## config.mk

```make
export PLATFORM = ihp-sg13g2
export DESIGN_NAME = traffic_phase_controller
export DESIGN_NICKNAME = d
export VERILOG_FILES = /design/src/rtl/traffic_phase_controller.sv
export SDC_FILE = /design/constraint.sdc
export NUM_CORES = 1
export LEC_CHECK = 0
export ABC_AREA = 1
export BUFFER_PORTS_ARGS = -buffer_cell sg13g2_buf_2
export CORE_ASPECT_RATIO = 0.6
export CORE_MARGIN = 17
export CORE_UTILIZATION = 40
export CTS_CLUSTER_DIAMETER = 30
export CTS_CLUSTER_SIZE = 6
export DETAILED_ROUTE_END_ITERATION = 6
export REMOVE_ABC_BUFFERS = 1
export SLEW_MARGIN = 40
export SYNTH_ARGS = -nofsm -noshare
export SYNTH_HDL_FRONTEND = slang
export SYNTH_SLANG_ARGS = --single-unit
```

## constraint.sdc

```tcl
create_clock -name clk -period 2.75 [get_ports clk]
set_input_delay 0.55 -clock clk [delete_from_list [all_inputs] [get_ports clk]]
set_output_delay 0.55 -clock clk [all_outputs]
set_load 0.1 [all_outputs]
```

## src/rtl/traffic_phase_controller.sv

```systemverilog
// rtl/traffic_phase_controller.sv - two-approach traffic phase controller, pedestrian path under TRAFFIC_PED_EN
module traffic_phase_controller #(
    parameter int TICK_DIV    = 100000000,
    parameter int GREEN_TIME  = 10,
    parameter int YELLOW_TIME = 3,
    parameter int ALLRED_TIME = 1,
    parameter int MIN_GREEN   = 3,
    parameter int WALK_TIME   = 5,
    parameter int CNT_W       = 8
) (
    input  logic             clk,
    input  logic             reset_n,
    input  logic             manual_override,
    input  logic [1:0]       manual_phase,
    input  logic             ped_req,
    output logic             ns_r,
    output logic             ns_y,
    output logic             ns_g,
    output logic             ew_r,
    output logic             ew_y,
    output logic             ew_g,
    output logic [2:0]       phase,
    output logic [CNT_W-1:0] time_remaining,
    output logic             tick,
    output logic             ped_walk
);

    typedef enum logic [2:0] {
        NS_GREEN  = 3'd0,
        NS_YELLOW = 3'd1,
        ALLRED_A  = 3'd2,
        EW_GREEN  = 3'd3,
        EW_YELLOW = 3'd4,
        ALLRED_B  = 3'd5
    } state_t;

    localparam int               DIV_W    = (TICK_DIV > 1) ? $clog2(TICK_DIV) : 1;
    localparam logic [DIV_W-1:0] DIV_LAST = DIV_W'(TICK_DIV - 1);
    localparam logic [DIV_W-1:0] DIV_ONE  = DIV_W'(1);

    localparam logic [CNT_W-1:0] T_GREEN  = CNT_W'(GREEN_TIME);
    localparam logic [CNT_W-1:0] T_YELLOW = CNT_W'(YELLOW_TIME);
    localparam logic [CNT_W-1:0] T_ALLRED = CNT_W'(ALLRED_TIME);
    localparam logic [CNT_W-1:0] T_ONE    = CNT_W'(1);

    // Lamp vector order: {ns_r, ns_y, ns_g, ew_r, ew_y, ew_g}
    localparam logic [5:0] L_NS_GO   = 6'b001_100;
    localparam logic [5:0] L_NS_SLOW = 6'b010_100;
    localparam logic [5:0] L_ALL_RED = 6'b100_100;
    localparam logic [5:0] L_EW_GO   = 6'b100_001;
    localparam logic [5:0] L_EW_SLOW = 6'b100_010;

    logic [DIV_W-1:0] div_cnt;
    logic [DIV_W-1:0] div_cnt_n;
    state_t           state;
    state_t           state_n;
    logic [CNT_W-1:0] time_rem;
    logic [CNT_W-1:0] time_rem_n;
    logic [5:0]       lamps;
    logic [5:0]       lamps_n;
    logic             walk;
    logic             walk_n;
    logic             flash;
    logic             flash_n;
    logic             ovr_d;

`ifdef TRAFFIC_PED_EN
    localparam logic [CNT_W-1:0] T_MIN  = CNT_W'(MIN_GREEN);
    localparam logic [CNT_W-1:0] T_WALK = CNT_W'(WALK_TIME);

    logic ped_pending;
    logic ped_pending_n;
    logic ped_serve;
    logic ped_serve_n;
`else
    logic unused_ped;
    assign unused_ped = ped_req | (MIN_GREEN == 0) | (WALK_TIME == 0);
`endif

    function automatic state_t next_of(input state_t s);
        case (s)
            NS_GREEN:  next_of = NS_YELLOW;
            NS_YELLOW: next_of = ALLRED_A;
            ALLRED_A:  next_of = EW_GREEN;
            EW_GREEN:  next_of = EW_YELLOW;
            EW_YELLOW: next_of = ALLRED_B;
            default:   next_of = NS_GREEN;
        endcase
    endfunction

    function automatic logic [CNT_W-1:0] dur_of(input state_t s);
        case (s)
            NS_GREEN, EW_GREEN:   dur_of = T_GREEN;
            NS_YELLOW, EW_YELLOW: dur_of = T_YELLOW;
            default:              dur_of = T_ALLRED;
        endcase
    endfunction

    function automatic logic [5:0] lamps_of(input state_t s);
        case (s)
            NS_GREEN:  lamps_of = L_NS_GO;
            NS_YELLOW: lamps_of = L_NS_SLOW;
            EW_GREEN:  lamps_of = L_EW_GO;
            EW_YELLOW: lamps_of = L_EW_SLOW;
            default:   lamps_of = L_ALL_RED;
        endcase
    endfunction

    // Divider wraps at TICK_DIV-1; tick is registered so it is high while the count sits at the last value
    always_comb begin
        div_cnt_n = (div_cnt == DIV_LAST) ? '0 : div_cnt + DIV_ONE;
    end

    // Divider state and tick strobe
    always_ff @(posedge clk or negedge reset_n) begin
        if (!reset_n) begin
            div_cnt <= '0;
            tick    <= 1'b0;
        end else begin
            div_cnt <= div_cnt_n;
            tick    <= (div_cnt_n == DIV_LAST);
        end
    end

    // Next phase, countdown and lamps; override beats release, release beats the tick
    always_comb begin
        state_n    = state;
        time_rem_n = time_rem;
        lamps_n    = lamps;
        walk_n     = walk;
        flash_n    = flash;
`ifdef TRAFFIC_PED_EN
        ped_pending_n = ped_pending | ped_req;
        ped_serve_n   = ped_serve;
`endif
        if (manual_override) begin
            time_rem_n = '0;
            walk_n     = 1'b0;
            if (!ovr_d) begin
                flash_n = 1'b1;
            end else if (tick) begin
                flash_n = ~flash;
            end
            case (manual_phase)
                2'b00:   lamps_n = L_NS_GO;
                2'b01:   lamps_n = L_EW_GO;
                2'b10:   lamps_n = L_ALL_RED;
                default: lamps_n = {1'b0, flash_n, 1'b0, 1'b0, flash_n, 1'b0};
            endcase
        end else if (ovr_d) begin
            state_n    = ALLRED_B;
            time_rem_n = T_ALLRED;
            lamps_n    = L_ALL_RED;
            walk_n     = 1'b0;
        end else if (tick) begin
`ifdef TRAFFIC_PED_EN
            // A request seen during green earns a walk in the all-red that follows this green's yellow
            if ((state == NS_GREEN || state == EW_GREEN) && ped_pending) begin
                ped_serve_n = 1'b1;
            end
            if ((state == NS_GREEN || state == EW_GREEN) && ped_pending && (time_rem > T_MIN)) begin
                time_rem_n = T_MIN;
            end else
`endif
            if (time_rem > T_ONE) begin
                time_rem_n = time_rem - T_ONE;
            end else begin
                state_n    = next_of(state);
                time_rem_n = dur_of(state_n);
                lamps_n    = lamps_of(state_n);
                walk_n     = 1'b0;
`ifdef TRAFFIC_PED_EN
                if ((state == NS_YELLOW || state == EW_YELLOW) && ped_serve) begin
                    time_rem_n    = T_WALK;
                    walk_n        = 1'b1;
                    ped_serve_n   = 1'b0;
                    ped_pending_n = ped_req;
                end
`endif
            end
        end
    end

    // Phase register and all registered outputs
    always_ff @(posedge clk or negedge reset_n) begin
        if (!reset_n) begin
            state    <= ALLRED_B;
            time_rem <= T_ALLRED;
            lamps    <= L_ALL_RED;
            walk     <= 1'b0;
            flash    <= 1'b0;
            ovr_d    <= 1'b0;
        end else begin
            state    <= state_n;
            time_rem <= time_rem_n;
            lamps    <= lamps_n;
            walk     <= walk_n;
            flash    <= flash_n;
            ovr_d    <= manual_override;
        end
    end

`ifdef TRAFFIC_PED_EN
    // Pedestrian request latch and pending-walk flag
    always_ff @(posedge clk or negedge reset_n) begin
        if (!reset_n) begin
            ped_pending <= 1'b0;
            ped_serve   <= 1'b0;
        end else begin
            ped_pending <= ped_pending_n;
            ped_serve   <= ped_serve_n;
        end
    end
`endif

    assign {ns_r, ns_y, ns_g, ew_r, ew_y, ew_g} = lamps;
    assign phase          = state;
    assign time_remaining = time_rem;
    assign ped_walk       = walk;

endmodule

```

==> impl_metrics.yaml <==
run_status:
  run_status: "finished, final reports clean"
synth:
  ys_types: 22
  yosys-top-cells-count: "inv_1 (53), dfrbpq_1 (47), nand2_1 (46), nor2_1 (37), o21ai_1 (22)"
  synth_ff_type: "dfrbpq_1"
  synth_area_um2: 4410
  synth_area_per_cell_um2: 14.7
  yosysWarnings: 1
  synth_top_area_share_pct: 52.2
  synthMuxAreaShare_pct: 1.23
  yosysSeqAreaShare_pct: 52.2
  synth_most_common_cell: "inv_1"
  synth_cells: 300
  synth_comb_area_leader: "simple AND/OR/NAND/NOR gates"
  synth_compound_area_share_pct: 6.37
  synthTopCellsByArea: "dfrbpq_1 (52%), nand2_1 (7.6%), inv_1 (6.5%)"
  ys_seq_elements: 47
  synth_simple_gate_area_share_pct: 30.1
  yosys.area.top_type: "dfrbpq_1"
  synth-xor-area-share_pct: 2.96
clock_network:
  cts_num_sinks: 47
  insertion_delay_ns: 0.24
  clockBufferDepth: 2
  cts_resized: 0
  post-cts-setup-buffers: 0
  cts_tree: "done"
  cts_root_buf: "buf_4"
  htreeDepth: 3
  cts-buffers-inserted: 9
  path_clk_slew_ns: 0.05
  hold_buffers: 0
critical_path:
  ff2ff_path_depth: 13
  path_class: "reg2reg"
  r2r-start: "div_cnt[1]$_DFF_PN0_"
  start_kind: "flip-flop"
  reg2reg_slack_ns: 0.53
  crit_arrival_ns: 2.33
  r2r_end: "tick$_DFF_PN0_"
  crit_required_ns: 2.87
  cp_max_fo: 4
  end_kind: "flip-flop"
sta:
  drv_slew: 0
  fin_crit_ns: 2.22
  fin_skew_ns: 0.00882
  slew-limit-headroom_pct: 83.3
  whs_ns: 0.299
  hold_viol_final: 0
  fmax_mhz: 451
  finalSetupViolations: 0
  drv_fanout: 0
  setup_tns_ns: 0
  worst_slew_pin_slew_ns: 0.418
  post-route-period-util_pct: 80.6
  grt_setup_unrepaired: "no"
power_and_ir_drop:
  total_leakage_power_nw: 386
  clkPwrFrac_pct: 20.1
  irDropWorstVdd_mv: 6.25
  power_density_nw_per_um2: 280
  power_frac_seq_pct: 70.0
  p_sw_share_pct: 19.4
  intPower_mw: 1.08
  switchingPower_mw: 0.260
  combPwrFrac_pct: 9.8
  total_power_mw: 1.34
floorplan:
  num_rows: 21
  io_pins: 25
  die_w_um: 170
  die-height_um: 115
  tapCellCount: 0
  coreArea_um2: 10700
  start_util_pct: 41.2
  dieArea_um2: 19600
detailed_routing:
  ant_nets: 0
  via_count: 2035
  drtIter0Drc: 87
  routed_wl_um: 7150
  wl_metal3_um: 3730
  drt-wirelength-per-cell_um: 21.2
  dr_wl_metal4_um: 108
  metal2_length_um: 3310
  vias_per_cell: 6.04
  dr.pass1.iters: 4
  drc: 0
global_route:
  grt_util_all_layers_pct: 5.31
  grt_pass1_wl_um: 12300
  grt_overflow: 0
  antenna_found_initial: 0
  grt_max_degree: 9
  grt_pass1_vias: 2200
layout:
  multiInputGateArea_um2: 1790
  drive_gt1_share_pct: 12.5
  seq_area_um2: 2300
  final_util_pct: 44.7
  nets: 344
  syn_to_final_growth_pct: 8.51
  fillers: 653
  n_antenna_cell: 0
min_path:
  hold-path-cell-count: 1
  hold_path_end: "div_cnt[25]$_DFF_PN0_"
  min_from: "div_cnt[25]$_DFF_PN0_"
  hold_class: "reg2reg"
place:
  gp_congestion: 0.436
  hpwl_um: 5600
  portBuffers: 22
flow_run:
  maxCapViolCount: 0
final cells by class:
class | instances | area share (%)
tie cells | 1 | 0.152
multi-input cells | 196 | 37.5
clock inverters | 1 | 0.114
repair buffers | 29 | 5.30
flip-flops and latches | 47 | 48.1
clock buffers | 9 | 2.73
inverters | 54 | 6.17
flip-flops by register name, summed over array words and instances (netlist names):
signal / cells
time_remaining: 8
ovr_d: 1
tick: 1
div_cnt: 27
flash: 1
phase: 3
lamps: 6
power groups by stage:
stage	clock network [mW]	registers [mW]	logic [mW]
2_1_floorplan	0	0.976	0.0719
3_3_place_gp	0	0.953	0.132
3_5_place_dp	0	0.953	0.133
4_1_cts	0.278	0.940	0.133
5_1_grt	0.306	0.941	0.142
6_report	0.271	0.941	0.132
metal layers:
| layer | part of all wire, % | global-route usage [%] |
|---|---|---|
| Metal2 | 46 | 11.5 |
| Metal3 | 52 | 9.82 |
| Metal4 | 1.5 | 0 |
| Metal5 | 0 | 0 |
logic make-up (layout without fill, tap and decap cells):
group           count (synthesis)  in the layout
other cells                     1              1
xor+xnor                        9              9
flops                          47             47
buf+inv                        56             93
compound gates                 31             31
mux                             3              3
simple gates                  153            153
stage by stage:
stage / std cells / setup slack, ns / instance area, µm²
3_3_place_gp: 327 / 0.628 / 4650
6_report: 337 / 0.534 / 4790
5_1_grt: 337 / 0.154 / 4790
3_5_place_dp: 327 / 0.543 / 4650
4_1_cts: 337 / 0.526 / 4790
2_1_floorplan: 298 / 0.965 / 4400
cells in the final DEF (no fill, tap or decap), types with 3 or more instances in the layout:
cell type,count
buf_4,9
a21oi_1,9
mux2_1,3
xnor2_1,7
nand4_1,17
nor3_2,6
inv_1,54
nor2_1,37
buf_1,5
dfrbpq_1,47
nand2_1,46
buf_2,24
nand2b_1,4
o21ai_1,22
nand3_1,20
nor2b_1,5
nor4_1,5
nor3_1,9
worst max-delay path, cell delays in order, from the launching register on:
cell and delay, ns:
dfrbpq_1 0.23, nand3_1 0.16, nor3_2 0.16, nand4_1 0.21, nor3_1 0.23, nand4_1 0.23
nor3_2 0.18, nand4_1 0.22, nor3_1 0.22, nor2_1 0.08, nand2_1 0.06, nor2_1 0.05
nand3_1 0.05, nor2_1 0.03
how the worst max path moves through the flow:
stage                          from              to  slack, ns  depth (start not counted)
6_report       div_cnt[1]$_DFF_PN0_  tick$_DFF_PN0_       0.53                         13
5_1_grt        div_cnt[1]$_DFF_PN0_  tick$_DFF_PN0_       0.15                         13
4_1_cts        div_cnt[2]$_DFF_PN0_  tick$_DFF_PN0_       0.53                         13
3_5_place_dp   div_cnt[2]$_DFF_PN0_  tick$_DFF_PN0_       0.54                         13
3_3_place_gp   div_cnt[2]$_DFF_PN0_  tick$_DFF_PN0_       0.63                         13
2_1_floorplan  div_cnt[0]$_DFF_PN0_  tick$_DFF_PN0_       0.96                         12
(Power assumes the default switching activity.)
